==> src/rtl/video_vram_port.sv <==
`default_nettype none
// ============================================================================
// Module      : video_vram_port
// Description : Host-side PPU VRAM access port. Holds the v/t/x scroll and
//               address registers with the shared write toggle, performs
//               single-byte VRAM writes and buffered VRAM reads with an
//               automatic address increment of 1 or 32.
// Revision    : 1.0 - initial release
// ============================================================================
module video_vram_port #(
    parameter int P_read_latency = 1
) (
    input  wire         I_clock,
    input  wire         I_reset,
    input  wire  [7:0]  I_host_data,
    input  wire         I_ctrl_wr,
    input  wire         I_scrl_wr,
    input  wire         I_addr_wr,
    input  wire         I_data_wr,
    input  wire         I_data_rd,
    input  wire         I_stat_rd,
    input  wire         I_inc32,
    output logic [13:0] O_vid_addr,
    output logic        O_vid_wren,
    input  wire  [7:0]  I_vid_data,
    output logic [7:0]  O_vid_data,
    output logic [7:0]  O_read_data,
    output logic        O_busy,
    output logic [14:0] O_v,
    output logic [14:0] O_t,
    output logic [2:0]  O_fine_x
);

    localparam logic [1:0]  c_ST_IDLE      = 2'd0;
    localparam logic [1:0]  c_ST_WRITE     = 2'd1;
    localparam logic [1:0]  c_ST_READ_WAIT = 2'd2;
    localparam logic [1:0]  c_ST_READ_CAP  = 2'd3;
    // Last READ_WAIT count before the VRAM data is valid.
    localparam logic [1:0]  c_LAT_LAST     = 2'(P_read_latency - 1);
    localparam logic [14:0] c_INC_1        = 15'd1;
    localparam logic [14:0] c_INC_32       = 15'd32;

    logic [1:0]  r_state;
    logic [1:0]  w_state_nxt;
    logic [1:0]  r_lat;
    logic [14:0] r_v;
    logic [14:0] r_t;
    logic [2:0]  r_x;
    logic        r_w;
    logic [7:0]  r_rbuf;
    logic [7:0]  r_wdata;

    logic        w_ctrl;
    logic        w_scrl;
    logic        w_addr;
    logic        w_dwr;
    logic        w_drd;
    logic        w_srd;
    logic        w_inc;

    // Only the highest-priority strobe of the cycle is allowed to act.
    always_comb begin
        w_ctrl = I_ctrl_wr;
        w_scrl = I_scrl_wr & ~I_ctrl_wr;
        w_addr = I_addr_wr & ~I_ctrl_wr & ~I_scrl_wr;
        w_dwr  = I_data_wr & ~I_ctrl_wr & ~I_scrl_wr & ~I_addr_wr;
        w_drd  = I_data_rd & ~I_ctrl_wr & ~I_scrl_wr & ~I_addr_wr & ~I_data_wr;
        w_srd  = I_stat_rd & ~I_ctrl_wr & ~I_scrl_wr & ~I_addr_wr & ~I_data_wr
                 & ~I_data_rd;
        w_inc  = (r_state == c_ST_WRITE) || (r_state == c_ST_READ_CAP);
    end

    // Access sequencer; data strobes outside IDLE are simply dropped.
    always_comb begin
        w_state_nxt = r_state;
        case (r_state)
            c_ST_IDLE: begin
                if (w_dwr) begin
                    w_state_nxt = c_ST_WRITE;
                end else if (w_drd) begin
                    w_state_nxt = c_ST_READ_WAIT;
                end
            end
            c_ST_WRITE:     w_state_nxt = c_ST_IDLE;
            c_ST_READ_WAIT: begin
                if (r_lat == c_LAT_LAST) begin
                    w_state_nxt = c_ST_READ_CAP;
                end
            end
            default:        w_state_nxt = c_ST_IDLE;
        endcase
    end

    // State, scroll/address registers and data latches.
    always_ff @(posedge I_clock) begin
        if (I_reset) begin
            r_state <= c_ST_IDLE;
            r_lat   <= 2'd0;
            r_v     <= 15'd0;
            r_t     <= 15'd0;
            r_x     <= 3'd0;
            r_w     <= 1'b0;
            r_rbuf  <= 8'd0;
            r_wdata <= 8'd0;
        end else begin
            r_state <= w_state_nxt;
            r_lat   <= (r_state == c_ST_READ_WAIT) ? r_lat + 2'd1 : 2'd0;

            // A second-write address load overrides a pending increment.
            if (w_addr && r_w) begin
                r_v <= {r_t[14:8], I_host_data};
            end else if (w_inc) begin
                r_v <= r_v + (I_inc32 ? c_INC_32 : c_INC_1);
            end

            if (w_ctrl) begin
                r_t[11:10] <= I_host_data[1:0];
            end else if (w_scrl) begin
                if (!r_w) begin
                    r_t[4:0] <= I_host_data[7:3];
                    r_x      <= I_host_data[2:0];
                end else begin
                    r_t[14:12] <= I_host_data[2:0];
                    r_t[9:5]   <= I_host_data[7:3];
                end
                r_w <= ~r_w;
            end else if (w_addr) begin
                if (!r_w) begin
                    r_t[13:8] <= I_host_data[5:0];
                    r_t[14]   <= 1'b0;
                end else begin
                    r_t[7:0]  <= I_host_data;
                end
                r_w <= ~r_w;
            end else if (w_srd) begin
                r_w <= 1'b0;
            end

            if ((r_state == c_ST_IDLE) && w_dwr) begin
                r_wdata <= I_host_data;
            end

            if (r_state == c_ST_READ_CAP) begin
                r_rbuf <= I_vid_data;
            end
        end
    end

    assign O_vid_addr  = r_v[13:0];
    assign O_vid_wren  = (r_state == c_ST_WRITE);
    assign O_busy      = (r_state != c_ST_IDLE);
    assign O_vid_data  = r_wdata;
    assign O_read_data = r_rbuf;
    assign O_v         = r_v;
    assign O_t         = r_t;
    assign O_fine_x    = r_x;

endmodule
`default_nettype wire

==> config.mk <==
export PLATFORM = asap7
export DESIGN_NAME = video_vram_port
export DESIGN_NICKNAME = d
export VERILOG_FILES = /design/src/rtl/video_vram_port.sv
export SDC_FILE = /design/constraint.sdc
export NUM_CORES = 1
export LEC_CHECK = 0
export BUFFER_PORTS_ARGS = -buffer_cell BUFx3_ASAP7_75t_R
export CORE_MARGIN = 1
export CORE_UTILIZATION = 48
export CORNER = BC
export DETAILED_ROUTE_END_ITERATION = 8
export HOLD_SLACK_MARGIN = 6.0
export PLACE_DENSITY = 0.78
export SETUP_SLACK_MARGIN = 2.0
export SLEW_MARGIN = 10
export SYNTH_ARGS = -nofsm -noshare
export SYNTH_HDL_FRONTEND = slang
export SYNTH_SLANG_ARGS = --single-unit
==> constraint.sdc <==
# times in ps, capacitances in fF
create_clock -name I_clock -period 240 [get_ports I_clock]
set_input_delay 48 -clock I_clock [delete_from_list [all_inputs] [get_ports I_clock]]
set_output_delay 48 -clock I_clock [all_outputs]
set_load 10 [all_outputs]
; Word level (Yosys, flattened, before mapping)
; Cells that the tools add are included.
; W data, S select, Z words.
[totals]
reg_bits = 54
elab_cells = 85
[op_classes]
add_sub_neg = 2
n_eq_ne = 11
mux = 20
bitwise_logic = 22
reduce_logical = 19
[op_table]
columns = op, n
row1 = $mux W15, 3
row2 = $add A15 B6 Y15, 1
row3 = $and A1 B1 Y1, 15
row4 = $ne A2 B2 Y1 const B, 6
row5 = $reduce_and A4 Y1, 3
row6 = $mux W10, 1
row7 = $mux W2, 5
row8 = $mux W5, 2
row9 = $reduce_bool A2 Y1, 5
row10 = $mux W8, 1
row11 = $mux W7, 1
row12 = $not A1 Y1, 7
row13 = $mux W3, 2
row14 = $mux W6, 1
row15 = $reduce_and A3 Y1, 2
row16 = $eq A2 B2 Y1 const B, 2
row17 = $logic_not A2 Y1, 2
row18 = $pmux W2 S2, 1
row19 = $reduce_and A2 Y1, 2
row20 = $mux W1, 3
row21 = $ne A3 B3 Y1 const B, 1
row22 = $reduce_bool A3 Y1, 1
row23 = $add A2 B1 Y2 const B, 1
row24 = $eq A2 B1 Y1 const B, 1
row25 = 4 further kinds, 5

; Longest topological paths before layout
; Gate-level depths: netlist of run 1.
[logic_depth]
word_depth = 9
depth_mapped = 8
ltp_nobuf = 8

; Least setup slack after synthesis of run 1
; Ideal clock, no wire load.
[synth_timing]
path_kind = reg2reg
startpoint = register r_v[3], in the netlist O_v[3]
endpoint = register r_v[14], in the netlist O_v[14]
setup_time_ps = 15.2
arrival_ps = 233.7
required_time_ps = 224.8
path_slack_ps = -8.9
stages_incl_launch_ff = 9
n_path_buf = 0
period_less_slack_ps = 248.9
path_cell_list = DFFHQNx1 OR4x1 OR3x4 INVx1 FAx1 OR3x1 OR5x1 XNOR2x2 OA211x2
[synth_via]
elab_chain_cells = 3
[synth_rtl]
columns = element, line_no
row1 = start: declaration, 46  ; logic [14:0] r_v;
row2 = start signal: assignment, 111  ; r_v <= {r_t[14:8], I_host_data};
row3 = start signal: assignment, 113  ; r_v <= r_v + (I_inc32 ? c_INC_32 : c_INC_1);
row4 = $add A15 B6 Y15, 113
row5 = $mux W15, 112  ; end else if (w_inc) begin
row6 = $mux W15, 110  ; if (w_addr && r_w) begin
; Every way passes these cells. The select of a mux whose other input is x is not followed.
; A chain may end at the register's enable or synchronous reset.

; Worst setup path in the final report of run 1
[layout_timing]
startpoint = register r_v[2], in the netlist O_v[2]
endpoint = register r_v[14], in the netlist O_v[14]
; Same word-level chain as after synthesis.

==> results_tabular.tex, run 1 <==
\begin{tabular}{lr}
\hline
Metric & Value \\
\hline
\multicolumn{2}{l}{\textbf{Placement}} \\
Port buffer count & 89 \\
Routability Congestion & between 0.5 and 0.6 \\
Total placed instance area & between 40 and 50 um2 \\
Worst setup slack after placement & 2.53 ps \\
Post-DP HPWL & around 660 um \\
\multicolumn{2}{l}{\textbf{Pwr}} \\
Total internal power & approximately 0.46 mW \\
Power density of the placed cells & between 10,000 and 15,000 nW/um2 \\
Power dissipated by switching net loads & $\sim$0.21 mW \\
LEAKAGE & 35.0 nW \\
Share of power burned in combinational logic & 0.244 \\
Clock network fraction of design power & 0.210 \\
Sw frac & 0.314 \\
Total design power & 0.669 mW \\
Max rail drop VDD & 3.60 mV \\
Share of total power in sequential cells & 0.546 \\
\multicolumn{2}{l}{\textbf{Timing}} \\
Final clock period utilization by the worst path & 0.969 \\
Unrepaired setup endpoints after global routing & no \\
Final hold viol count & 0 \\
Number of pins exceeding their max-slew limit in the final report & 0 \\
Total negative setup slack & 0 ps \\
Final worst hold slack & $\sim$9.1 ps \\
Least-Margin Pin Slew & roughly 100 ps \\
Slew Limit Headroom & 0.683 \\
Final setup vio count & 0 \\
Max Clk Rate & between 4000 and 5000 MHz \\
Layout Skew & around 3.4 ps \\
Setup slack of the critical path after layout & roughly 7.5 ps \\
Time the final worst path needs with I/O delays and setup & 233 ps \\
\multicolumn{2}{l}{\textbf{Die}} \\
Die outline width & about 11 um \\
Chip Height & approximately 11 um \\
Top Ports & 90 \\
Core Box Area & about 85 um2 \\
Die Area & approximately 130 um2 \\
Initial core utilization & 0.489 \\
Standard-cell rows & 34 \\
\multicolumn{2}{l}{\textbf{Critical path}} \\
Master of the slowest instance on the critical path & DFFHQNx1\_ASAP7\_75t\_R \\
Slowest cell delay on critical path & $\sim$43 ps \\
Required time reported for the critical path endpoint & roughly 280 ps \\
Worst Path Max Fanout & 3 \\
CP Launch Type & flip-flop \\
R2R depth & 8 \\
Kind of end point of the critical path & flip-flop \\
Crit Path Class & reg -> reg \\
Cells along the critical path & OR4x1 > OR3x4 > INVx3 > FAx1 > OR3x1 > OR5x1 > XNOR2x2 > OA211x2 \\
Data arrival time of the critical path & around 270 ps \\
\multicolumn{2}{l}{\textbf{Cells and area}} \\
Non-Filler Cell Area, Final & approximately 50 um2 \\
Relative area change from synthesis to final layout & 21.6\% \\
Multi-input combinational cell area & slightly above 20 um2 \\
Top library cells by usage in the layout, fill and taps aside & 106 x BUFx3\_ASAP7\_75t\_R, 61 x INVx1\_ASAP7\_75t\_R, 54 x DFFHQNx1\_ASAP7\_75t\_R \\
Diode insertion count for antenna repair & 0 \\
Total of fill cells in the finished design & 482 \\
Proportion of layout cells with a drive suffix above 1 & 0.430 \\
Nets@finish & $\sim$450 \\
Footprint of the flip-flops and latches & between 15 and 20 um2 \\
Most common cell after layout, fill and taps aside & BUFx3\_ASAP7\_75t\_R \\
\multicolumn{2}{l}{\textbf{Route}} \\
DRC violation count after routing & 0 \\
Number of vias after detailed routing & 3,246 \\
Overall routed net length & approximately 860 um \\
Avg Vias per Cell & between 6 and 7 \\
Starting DRT DRC Count & 123 \\
Routed length per instance & roughly 1.7 um \\
Post-DRT Antenna Nets & 0 \\
Length of the first detailed-routing pass in iterations & 4 \\
\multicolumn{2}{l}{\textbf{CTS}} \\
Number of hold buffers added after cts & 0 \\
Total number of clock tree sinks & 54 \\
Clock-pin transition on the worst setup and hold timing paths & 32 ps \\
Maximum number of buffers from clock root to sink & 2 \\
Num CTS Buffers & 5 \\
Clock latency of the later-clocked register in the worst-skew pair & about 42 ps \\
CTS tree & built \\
Root Buffer & BUFx2\_ASAP7\_75t\_R \\
H-tree lvl count & 2 \\
\multicolumn{2}{l}{\textbf{Yosys}} \\
Mean instance size in the synthesized netlist & roughly 0.12 um2 \\
Number of library cell types mapped by synthesis & 31 \\
Number of nets produced by synthesis & between 300 and 400 \\
Area share of the largest cell type after synthesis & 0.380 \\
Synth area leaders & DFFHQNx1\_ASAP7\_75t\_R 38\%, OA211x2\_ASAP7\_75t\_R 11\%, NAND2x1\_ASAP7\_75t\_R 8.2\% \\
Proportion of synthesized chip area in sequential cells & 0.380 \\
Total number of yosys warnings & 1 \\
Count of mapped cells out of synthesis & around 350 \\
Netlist area before placement & a little over 40 um2 \\
Cell type with the largest total area after synthesis & DFFHQNx1\_ASAP7\_75t\_R \\
Yosys reg bits & between 50 and 60 \\
\multicolumn{2}{l}{\textbf{Global routing}} \\
Global-route usage over all layers & 0.0831 \\
First-pass GRT wire length & around 1400 um \\
Maximum number of pins on one net before global-route repair & 22 \\
Via count of the first global-routing pass & $\sim$3,000 \\
Overflow after GRT & 0 \\
\multicolumn{2}{l}{\textbf{Status}} \\
Result of the run & completed \\
\multicolumn{2}{l}{\textbf{Job}} \\
Max-cap violations & 0 \\
\multicolumn{2}{l}{\textbf{Min path}} \\
Hold Crit Class & in -> reg \\
Number of stages on the worst hold path & 2 \\
\hline
\end{tabular}
==> power by group through the flow <==
stage	registers [mW]	clock network [mW]	logic, mW
global placement	0.379	0	0.162
finish	0.366	0.141	0.163
detailed placement	0.379	0	0.162
CTS	0.366	0.142	0.163
global route	0.367	0.149	0.169
floorplan	0.376	0	0.121
==> cell usage after synthesis (all sizes together) <==
library cell  number
AOI21              3
INV               62
AND4               4
OA211             38
OR5                5
AO32               1
OA21               5
OR2                2
XNOR2              5
BUF               37
NOR3               2
AND3              18
OA22               1
NOR2               3
OR4                7
OR3               14
NAND2             39
AO21              28
OAI22              1
OAI21              7
AND2              14
DFFHQN            54
FA                 1
XOR2               1
==> layer usage <==
metal / GRT usage / wire length, um / vias to the layer above
M7: 0 / 0 / -
M6: 0 / 0 / 0
M2: 0.189 / 318 / 1674
M3: 0.158 / 397 / 219
M1: - / - / 1301
M4: 0.0287 / 99 / 52
M5: 0.0318 / 43 / 0
==> state kept, by name, indices dropped and copies added, names as in the netlist <==
| register | cells |
|---|---|
| O_t | 15 |
| O_v | 15 |
| O_read_data | 8 |
| O_vid_data | 8 |
| O_fine_x | 3 |
| r_lat | 2 |
| r_state | 2 |
| r_w | 1 |
==> through the flow <==
step | std cells | util
2_1_floorplan | 352 | -
3_3_place_gp | 483 | 0.582
3_5_place_dp | 483 | 0.582
4_1_cts | 490 | 0.588
5_1_grt | 496 | 0.595
6_report | 496 | 0.595
==> cells by family (layout without fill, tap and decap cells) <==
kind of cell	count (synthesis)	count (layout)	synth area share
and+or+nand+nor	108	108	0.241
buffers and inverters	99	175	0.134
AOI/OAI and AO/OA	84	84	0.216
DFF	54	54	0.380
xor gates and xnor gates	6	6	0.0236
adders and majority gates	1	1	0.00492
==> final timing paths <==
check | from | end | slack (ps)
setup reg to reg | O_v[2]$_SDFFE_PP0P_ | O_v[14]$_SDFFE_PP0P_ | 7
hold reg to reg | r_lat[0]$_SDFF_PP0_ | r_lat[0]$_SDFF_PP0_ | 45
hold / removal | I_reset | O_v[7]$_SDFFE_PP0P_ | 9
setup / recovery | O_v[2]$_SDFFE_PP0P_ | O_v[14]$_SDFFE_PP0P_ | 7
==> repair_timing <==
| item | in CTS | in global routing |
|---|---|---|
| setup endpoints to repair | 0 | 2 |
| resized for setup | 0 | 0 |
| setup buffers | 0 | 6 |
==> area by class of cell <==
| cell class | count | share of cell area |
|---|---|---|
| inverters | 62 | 0.0544 |
| flip-flops and latches | 54 | 0.312 |
| repair buffers | 106 | 0.184 |
| clock buffers | 7 | 0.0101 |
| multi-input cells | 199 | 0.400 |
| well taps | 68 | 0.0393 |
==> critical path: cells and delay by family, from the launching register on <==
kind	cells	cell delay, ps
simple gates	4	125
buf+inv	1	6
compound gates	1	18
xor+xnor	1	21
fa+ha+maj	1	14
flops	1	43
Note: power is estimated with default switching activity, not from simulation.
==> run 2, diff against run 1 <==
RECOVER_POWER = 50   (was not set)
==> results_tabular.tex, run 2 (synthesized netlist as in run 1, its figures left out) <==
\begin{tabular}{lr}
\hline
Metric & Value \\
\hline
\multicolumn{2}{l}{\textbf{Status}} \\
Result of the run & completed \\
\multicolumn{2}{l}{\textbf{Timing}} \\
Total negative setup slack & 0 ps \\
Final clock period utilization by the worst path & 0.969 \\
Final hold viol count & 0 \\
Time the final worst path needs with I/O delays and setup & 233 ps \\
Setup slack of the critical path after layout & about 7.5 ps \\
Slew Limit Headroom & 0.688 \\
Unrepaired setup endpoints after global routing & no \\
Max Clk Rate & 4300 MHz \\
Least-Margin Pin Slew & around 100 ps \\
Number of pins exceeding their max-slew limit in the final report & 0 \\
Final setup vio count & 0 \\
Layout Skew & 3.76 ps \\
\multicolumn{2}{l}{\textbf{Critical path}} \\
Data arrival time of the critical path & 270 ps \\
Slowest cell delay on critical path & roughly 43 ps \\
Launch point of the worst path & O\_v[2]\$\_SDFFE\_PP0P\_ \\
Crit Path Class & reg -> reg \\
Origin of the critical flop-to-flop path & O\_v[2]\$\_SDFFE\_PP0P\_ \\
Kind of end point of the critical path & flip-flop \\
Terminus of the critical flop-to-flop path & O\_v[14]\$\_SDFFE\_PP0P\_ \\
Cells along the critical path & OR4x1 > OR3x4 > INVx3 > FAx1 > OR3x1 > OR5x1 > XNOR2x2 > OA211x2 \\
Master of the slowest instance on the critical path & DFFHQNx1\_ASAP7\_75t\_R \\
R2R depth & 8 \\
Worst Path Max Fanout & 3 \\
Required time reported for the critical path endpoint & between 200 and 300 ps \\
Reg2reg setup slack & about 7.5 ps \\
CP Launch Type & flip-flop \\
\multicolumn{2}{l}{\textbf{Cells and area}} \\
Total of fill cells in the finished design & approximately 500 \\
Multi-input combinational cell area & roughly 20 um2 \\
Non-filler instance count after layout & between 400 and 500 \\
Proportion of layout cells with a drive suffix above 1 & 0.430 \\
Footprint of the flip-flops and latches & $\sim$16 um2 \\
Relative area change from synthesis to final layout & 20.5\% \\
Most common cell after layout, fill and taps aside & BUFx3\_ASAP7\_75t\_R \\
Diode insertion count for antenna repair & 0 \\
Top library cells by usage in the layout, fill and taps aside & 74 x BUFx3\_ASAP7\_75t\_R, 61 x INVx1\_ASAP7\_75t\_R, 54 x DFFHQNx1\_ASAP7\_75t\_R \\
Nets@finish & about 450 \\
\multicolumn{2}{l}{\textbf{Die}} \\
Core Box Area & between 80 and 90 um2 \\
Top Ports & 90 \\
Die Area & roughly 130 um2 \\
Chip Height & around 11 um \\
Initial core utilization & 0.489 \\
Die outline width & roughly 11 um \\
Standard-cell rows & 34 \\
\multicolumn{2}{l}{\textbf{Pwr}} \\
Sw frac & 0.316 \\
Share of power burned in combinational logic & 0.240 \\
Power dissipated by switching net loads & 0.210 mW \\
Clock network fraction of design power & 0.211 \\
LEAKAGE & around 34 nW \\
Share of total power in sequential cells & 0.549 \\
Max rail drop VDD & between 3 and 4 mV \\
Total internal power & approximately 0.46 mW \\
Total design power & roughly 0.67 mW \\
Power density of the placed cells & approximately 13,000 nW/um2 \\
\multicolumn{2}{l}{\textbf{CTS}} \\
Total number of clock tree sinks & 54 \\
CTS tree & built \\
Maximum number of buffers from clock root to sink & 2 \\
Root Buffer & BUFx2\_ASAP7\_75t\_R \\
Num CTS Buffers & 5 \\
Post\_cts resized & 0 \\
Clock latency of the later-clocked register in the worst-skew pair & 42 ps \\
Clock-pin transition on the worst setup and hold timing paths & between 30 and 40 ps \\
H-tree lvl count & 2 \\
\multicolumn{2}{l}{\textbf{Route}} \\
Starting DRT DRC Count & $\sim$120 \\
M4 WL post-DR & between 100 and 150 um \\
Post-DRT Antenna Nets & 0 \\
Routed length per instance & 1.74 um \\
Length of the first detailed-routing pass in iterations & 4 \\
DRC violation count after routing & 0 \\
Overall routed net length & about 860 um \\
Avg Vias per Cell & roughly 6.6 \\
Number of vias after detailed routing & between 3,000 and 4,000 \\
M2 Wirelength & 320 um \\
M3 wire len & roughly 400 um \\
\multicolumn{2}{l}{\textbf{Min path}} \\
Number of stages on the worst hold path & 2 \\
Terminating pin of the worst hold path & O\_v[7]\$\_SDFFE\_PP0P\_ \\
Start point of the worst min-delay path & I\_reset \\
Hold Crit Class & in -> reg \\
\multicolumn{2}{l}{\textbf{Placement}} \\
Number of placed instances, taps included & approximately 480 \\
Port buffer count & a little under 90 \\
Worst setup slack after placement & 2.53 ps \\
Routability Congestion & $\sim$0.54 \\
Post-DP HPWL & $\sim$660 um \\
\multicolumn{2}{l}{\textbf{Job}} \\
Max-cap violations & 0 \\
\multicolumn{2}{l}{\textbf{Global routing}} \\
Maximum number of pins on one net before global-route repair & 22 \\
First-pass GRT wire length & $\sim$1400 um \\
Overflow after GRT & 0 \\
Global-route usage over all layers & 0.0831 \\
Via count of the first global-routing pass & between 3,000 and 4,000 \\
\hline
\end{tabular}
run 2: cell types whose count changed in the layout (fill, tap and decap cells not counted):
cell               before  now
BUFx2_ASAP7_75t_R       7   39
BUFx3_ASAP7_75t_R     106   74
run 2: repair_timing:
action	in CTS	in global routing
setup buffers	0	6
endpoints found under the setup margin	0	2
hold endpoints to repair	0	0
hold buffers	0	0
run 2: cell type report:
type | count | area share
clock buffer | 7 | 0.0102
inverter | 62 | 0.0549
multi-input combinational | 199 | 0.404
sequential | 54 | 0.315
tap | 68 | 0.0397
timing repair buffer | 106 | 0.176
run 2: worst max path at each step:
stage / end / slack [ps] / depth (start not counted)
after floorplan: O_v[14]$_SDFFE_PP0P_ / -3 / 8
after global placement: O_v[14]$_SDFFE_PP0P_ / 3 / 8
after detailed placement: O_v[14]$_SDFFE_PP0P_ / 3 / 8
after CTS: O_v[14]$_SDFFE_PP0P_ / 5 / 8
after global routing: O_v[14]$_SDFFE_PP0P_ / 3 / 8
final: O_v[14]$_SDFFE_PP0P_ / 7 / 8
run 2: stage by stage:
stage               area (um2)  utilization  hold slack [ps]
floorplan                 41.5            -             42.2
global placement          49.4        0.582             43.1
detailed placement        49.4        0.582             43.6
CTS                       49.9        0.588             8.31
global route              49.9        0.589             9.44
finish                    49.9        0.589             11.0
run 2: power by group through the flow:
stage	Sequential (mW)	Combinational (mW)	Clock, mW
floorplan	0.376	0.121	0
global placement	0.379	0.162	0
detailed placement	0.379	0.162	0
CTS	0.366	0.163	0.142
global route	0.367	0.165	0.149
finish	0.366	0.160	0.140
run 2: critical path: cells and delay by family, from the launching register on:
| family | cells | cell delay (ps) |
|---|---|---|
| flip-flops | 1 | 43 |
| AND/OR/NAND/NOR | 4 | 125 |
| AO/OA/AOI/OAI | 1 | 18 |
| XOR/XNOR | 1 | 21 |
| adder cells (fa/ha/maj) | 1 | 14 |
| buffers and inverters | 1 | 6 |
run 2: metal layers:
layer | vias to the layer above | global-route usage | part of all wire
M2 | 1698 | 0.189 | 0.37
M1 | 1301 | - | -
M6 | 0 | 0 | 0
M7 | - | 0 | 0
M4 | 52 | 0.0287 | 0.12
M5 | 0 | 0.0318 | 0.047
M3 | 218 | 0.158 | 0.46
==> run 3, diff against run 2 <==
CELL_PAD_IN_SITES_DETAIL_PLACEMENT = 0   (was not set)
CELL_PAD_IN_SITES_GLOBAL_PLACEMENT = 2   (was not set)
CORE_ASPECT_RATIO = 1.2   (was not set)
CORE_UTILIZATION = 29   (was 48)
PLACE_DENSITY = not set   (was 0.78)
PLACE_DENSITY_LB_ADDON = 0.1   (was not set)
SLEW_MARGIN = 20   (was 10)
==> results_tabular.tex, run 3 (synthesized netlist as in run 1, its figures left out) <==
\begin{tabular}{lr}
\hline
Metric & Value \\
\hline
\multicolumn{2}{l}{\textbf{CTS}} \\
Clock-pin transition on the worst setup and hold timing paths & between 20 and 25 ps \\
Maximum number of buffers from clock root to sink & 2 \\
Total number of clock tree sinks & 54 \\
Clock latency of the later-clocked register in the worst-skew pair & around 46 ps \\
CTS tree & built \\
H-tree lvl count & 2 \\
Setup Fix Bufs, Post-CTS & 0 \\
Num CTS Buffers & 5 \\
Root Buffer & BUFx4\_ASAP7\_75t\_R \\
\multicolumn{2}{l}{\textbf{Global routing}} \\
Global-route usage over all layers & 0.0614 \\
Via count of the first global-routing pass & just under 3,000 \\
Maximum number of pins on one net before global-route repair & 42 \\
First-pass GRT wire length & around 1500 um \\
Overflow after GRT & 0 \\
\multicolumn{2}{l}{\textbf{Timing}} \\
Layout Skew & approximately 3.1 ps \\
Time the final worst path needs with I/O delays and setup & 232 ps \\
Final setup vio count & 0 \\
Final worst hold slack & 19.0 ps \\
Final clock period utilization by the worst path & 0.967 \\
Final hold viol count & 0 \\
Max Clk Rate & $\sim$4300 MHz \\
Unrepaired setup endpoints after global routing & no \\
Least-Margin Pin Slew & between 100 and 150 ps \\
Total negative setup slack & 0 ps \\
Slew Limit Headroom & 0.686 \\
Number of pins exceeding their max-slew limit in the final report & 0 \\
Setup slack of the critical path after layout & 7.80 ps \\
\multicolumn{2}{l}{\textbf{Pwr}} \\
Share of total power in sequential cells & 0.476 \\
Share of power burned in combinational logic & 0.209 \\
Max rail drop VDD & roughly 4.2 mV \\
Total internal power & approximately 0.54 mW \\
Total design power & 0.767 mW \\
Clock network fraction of design power & 0.315 \\
Power dissipated by switching net loads & between 0.2 and 0.25 mW \\
Power density of the placed cells & 14,900 nW/um2 \\
Sw frac & 0.301 \\
LEAKAGE & around 34 nW \\
\multicolumn{2}{l}{\textbf{Min path}} \\
Terminating pin of the worst hold path & O\_read\_data[6]\$\_SDFFE\_PP0P\_ \\
Number of stages on the worst hold path & 2 \\
Start point of the worst min-delay path & I\_vid\_data[6] \\
Hold Crit Class & in -> reg \\
\multicolumn{2}{l}{\textbf{Cells and area}} \\
Relative area change from synthesis to final layout & 23.8\% \\
Post-route core utilization & 0.365 \\
Proportion of layout cells with a drive suffix above 1 & 0.429 \\
Non-Filler Cell Area, Final & roughly 51 um2 \\
Non-filler instance count after layout & between 500 and 600 \\
Most common cell after layout, fill and taps aside & BUFx3\_ASAP7\_75t\_R \\
Top library cells by usage in the layout, fill and taps aside & 72 x BUFx3\_ASAP7\_75t\_R, 61 x INVx1\_ASAP7\_75t\_R, 54 x DFFHQNx1\_ASAP7\_75t\_R \\
Nets@finish & about 450 \\
Diode insertion count for antenna repair & 0 \\
\multicolumn{2}{l}{\textbf{Placement}} \\
Total placed instance area & approximately 50 um2 \\
Post-DP HPWL & between 700 and 800 um \\
Worst setup slack after placement & roughly 2.9 ps \\
Routability Congestion & between 0.5 and 0.6 \\
Number of placed instances, taps included & between 500 and 600 \\
Port buffer count & 89 \\
\multicolumn{2}{l}{\textbf{Route}} \\
Number of vias after detailed routing & roughly 3,100 \\
Avg Vias per Cell & a little under 6 \\
Starting DRT DRC Count & 70 \\
M3 wire len & about 460 um \\
M2 Wirelength & between 300 and 400 um \\
Overall routed net length & 986 um \\
Post-DRT Antenna Nets & 0 \\
Routed length per instance & between 1.5 and 2 um \\
M4 WL post-DR & a little under 80 um \\
Length of the first detailed-routing pass in iterations & 4 \\
DRC violation count after routing & 0 \\
\multicolumn{2}{l}{\textbf{Critical path}} \\
Crit Path Class & reg -> reg \\
Data arrival time of the critical path & $\sim$270 ps \\
R2R depth & 8 \\
Bufs and invs on worst path & 1 \\
Required time reported for the critical path endpoint & roughly 280 ps \\
Terminus of the critical flop-to-flop path & O\_v[14]\$\_SDFFE\_PP0P\_ \\
CP top delay family & simple AND/OR/NAND/NOR gates \\
CP Launch Type & flip-flop \\
Kind of end point of the critical path & flip-flop \\
Slowest cell delay on critical path & just over 40 ps \\
Worst Path Max Fanout & 3 \\
Cells along the critical path & OR4x1 > OR3x4 > INVx3 > FAx1 > OR3x1 > OR5x1 > XNOR2x2 > OA211x2 \\
Reg2reg setup slack & 8 ps \\
Origin of the critical flop-to-flop path & O\_v[0]\$\_SDFFE\_PP0P\_ \\
Master of the slowest instance on the critical path & DFFHQNx1\_ASAP7\_75t\_R \\
\multicolumn{2}{l}{\textbf{Die}} \\
Die outline width & 12.9 um \\
Core Box Area & roughly 140 um2 \\
Chip Height & 15.1 um \\
Top Ports & 90 \\
Die Area & between 150 and 200 um2 \\
Standard-cell rows & 48 \\
Initial core utilization & 0.295 \\
\multicolumn{2}{l}{\textbf{Status}} \\
Result of the run & completed \\
\multicolumn{2}{l}{\textbf{Job}} \\
Max-cap violations & 0 \\
\hline
\end{tabular}
-- run 3: changes by cell type in the layout (fill, tap and decap cells not counted) --
cell,delta
BUFx2_ASAP7_75t_R,-8
BUFx24_ASAP7_75t_R,+1
BUFx4_ASAP7_75t_R,+5
BUFx3_ASAP7_75t_R,-2
BUFx4f_ASAP7_75t_R,+1
INVx6_ASAP7_75t_R,+1
BUFx6f_ASAP7_75t_R,+1
-- run 3: worst max path at each step --
stage | from | endpoint | slack, ps | cells past startpoint
global route | O_v[0]$_SDFFE_PP0P_ | O_v[14]$_SDFFE_PP0P_ | 3 | 8
detailed placement | O_v[0]$_SDFFE_PP0P_ | O_v[14]$_SDFFE_PP0P_ | 3 | 8
finish | O_v[0]$_SDFFE_PP0P_ | O_v[14]$_SDFFE_PP0P_ | 8 | 8
floorplan | O_v[2]$_SDFFE_PP0P_ | O_v[14]$_SDFFE_PP0P_ | -3 | 8
CTS | O_v[0]$_SDFFE_PP0P_ | O_v[14]$_SDFFE_PP0P_ | 7 | 8
global placement | O_v[0]$_SDFFE_PP0P_ | O_v[14]$_SDFFE_PP0P_ | 5 | 8
-- run 3: final cells by class --
| cell class | count | area, um2 |
|---|---|---|
| Tap cell | 96 | 2.80 |
| Inverter | 62 | 2.74 |
| Clock inverter | 1 | 0.117 |
| Clock buffer | 7 | 1.06 |
| Sequential cell | 54 | 15.7 |
| Multi-Input combinational cell | 199 | 20.1 |
| Timing Repair Buffer | 104 | 8.70 |
| Fill cell | 727 | 89.3 |
-- run 3: timing repair --
item / 4_1_cts / 5_1_grt
hold endpoints to repair: 1 / 0
hold buffers: 1 / 0
resized for setup: 0 / 0
-- run 3: power by group through the flow --
| stage | Sequential (mW) | Clock, mW | Combinational, mW |
|---|---|---|---|
| floorplan | 0.376 | 0 | 0.121 |
| global placement | 0.379 | 0 | 0.165 |
| detailed placement | 0.379 | 0 | 0.164 |
| CTS | 0.366 | 0.247 | 0.166 |
| global route | 0.366 | 0.254 | 0.167 |
| finish | 0.365 | 0.242 | 0.160 |
-- run 3: metal layers --
metal  part of all wire  GRT usage  up-vias
M2                 0.40      0.133     1611
M4                0.078     0.0224       51
M5                0.050     0.0248        0
M6                    0          0        0
M1                    -          -     1297
M3                 0.47      0.120      147
M7                    0          0        -
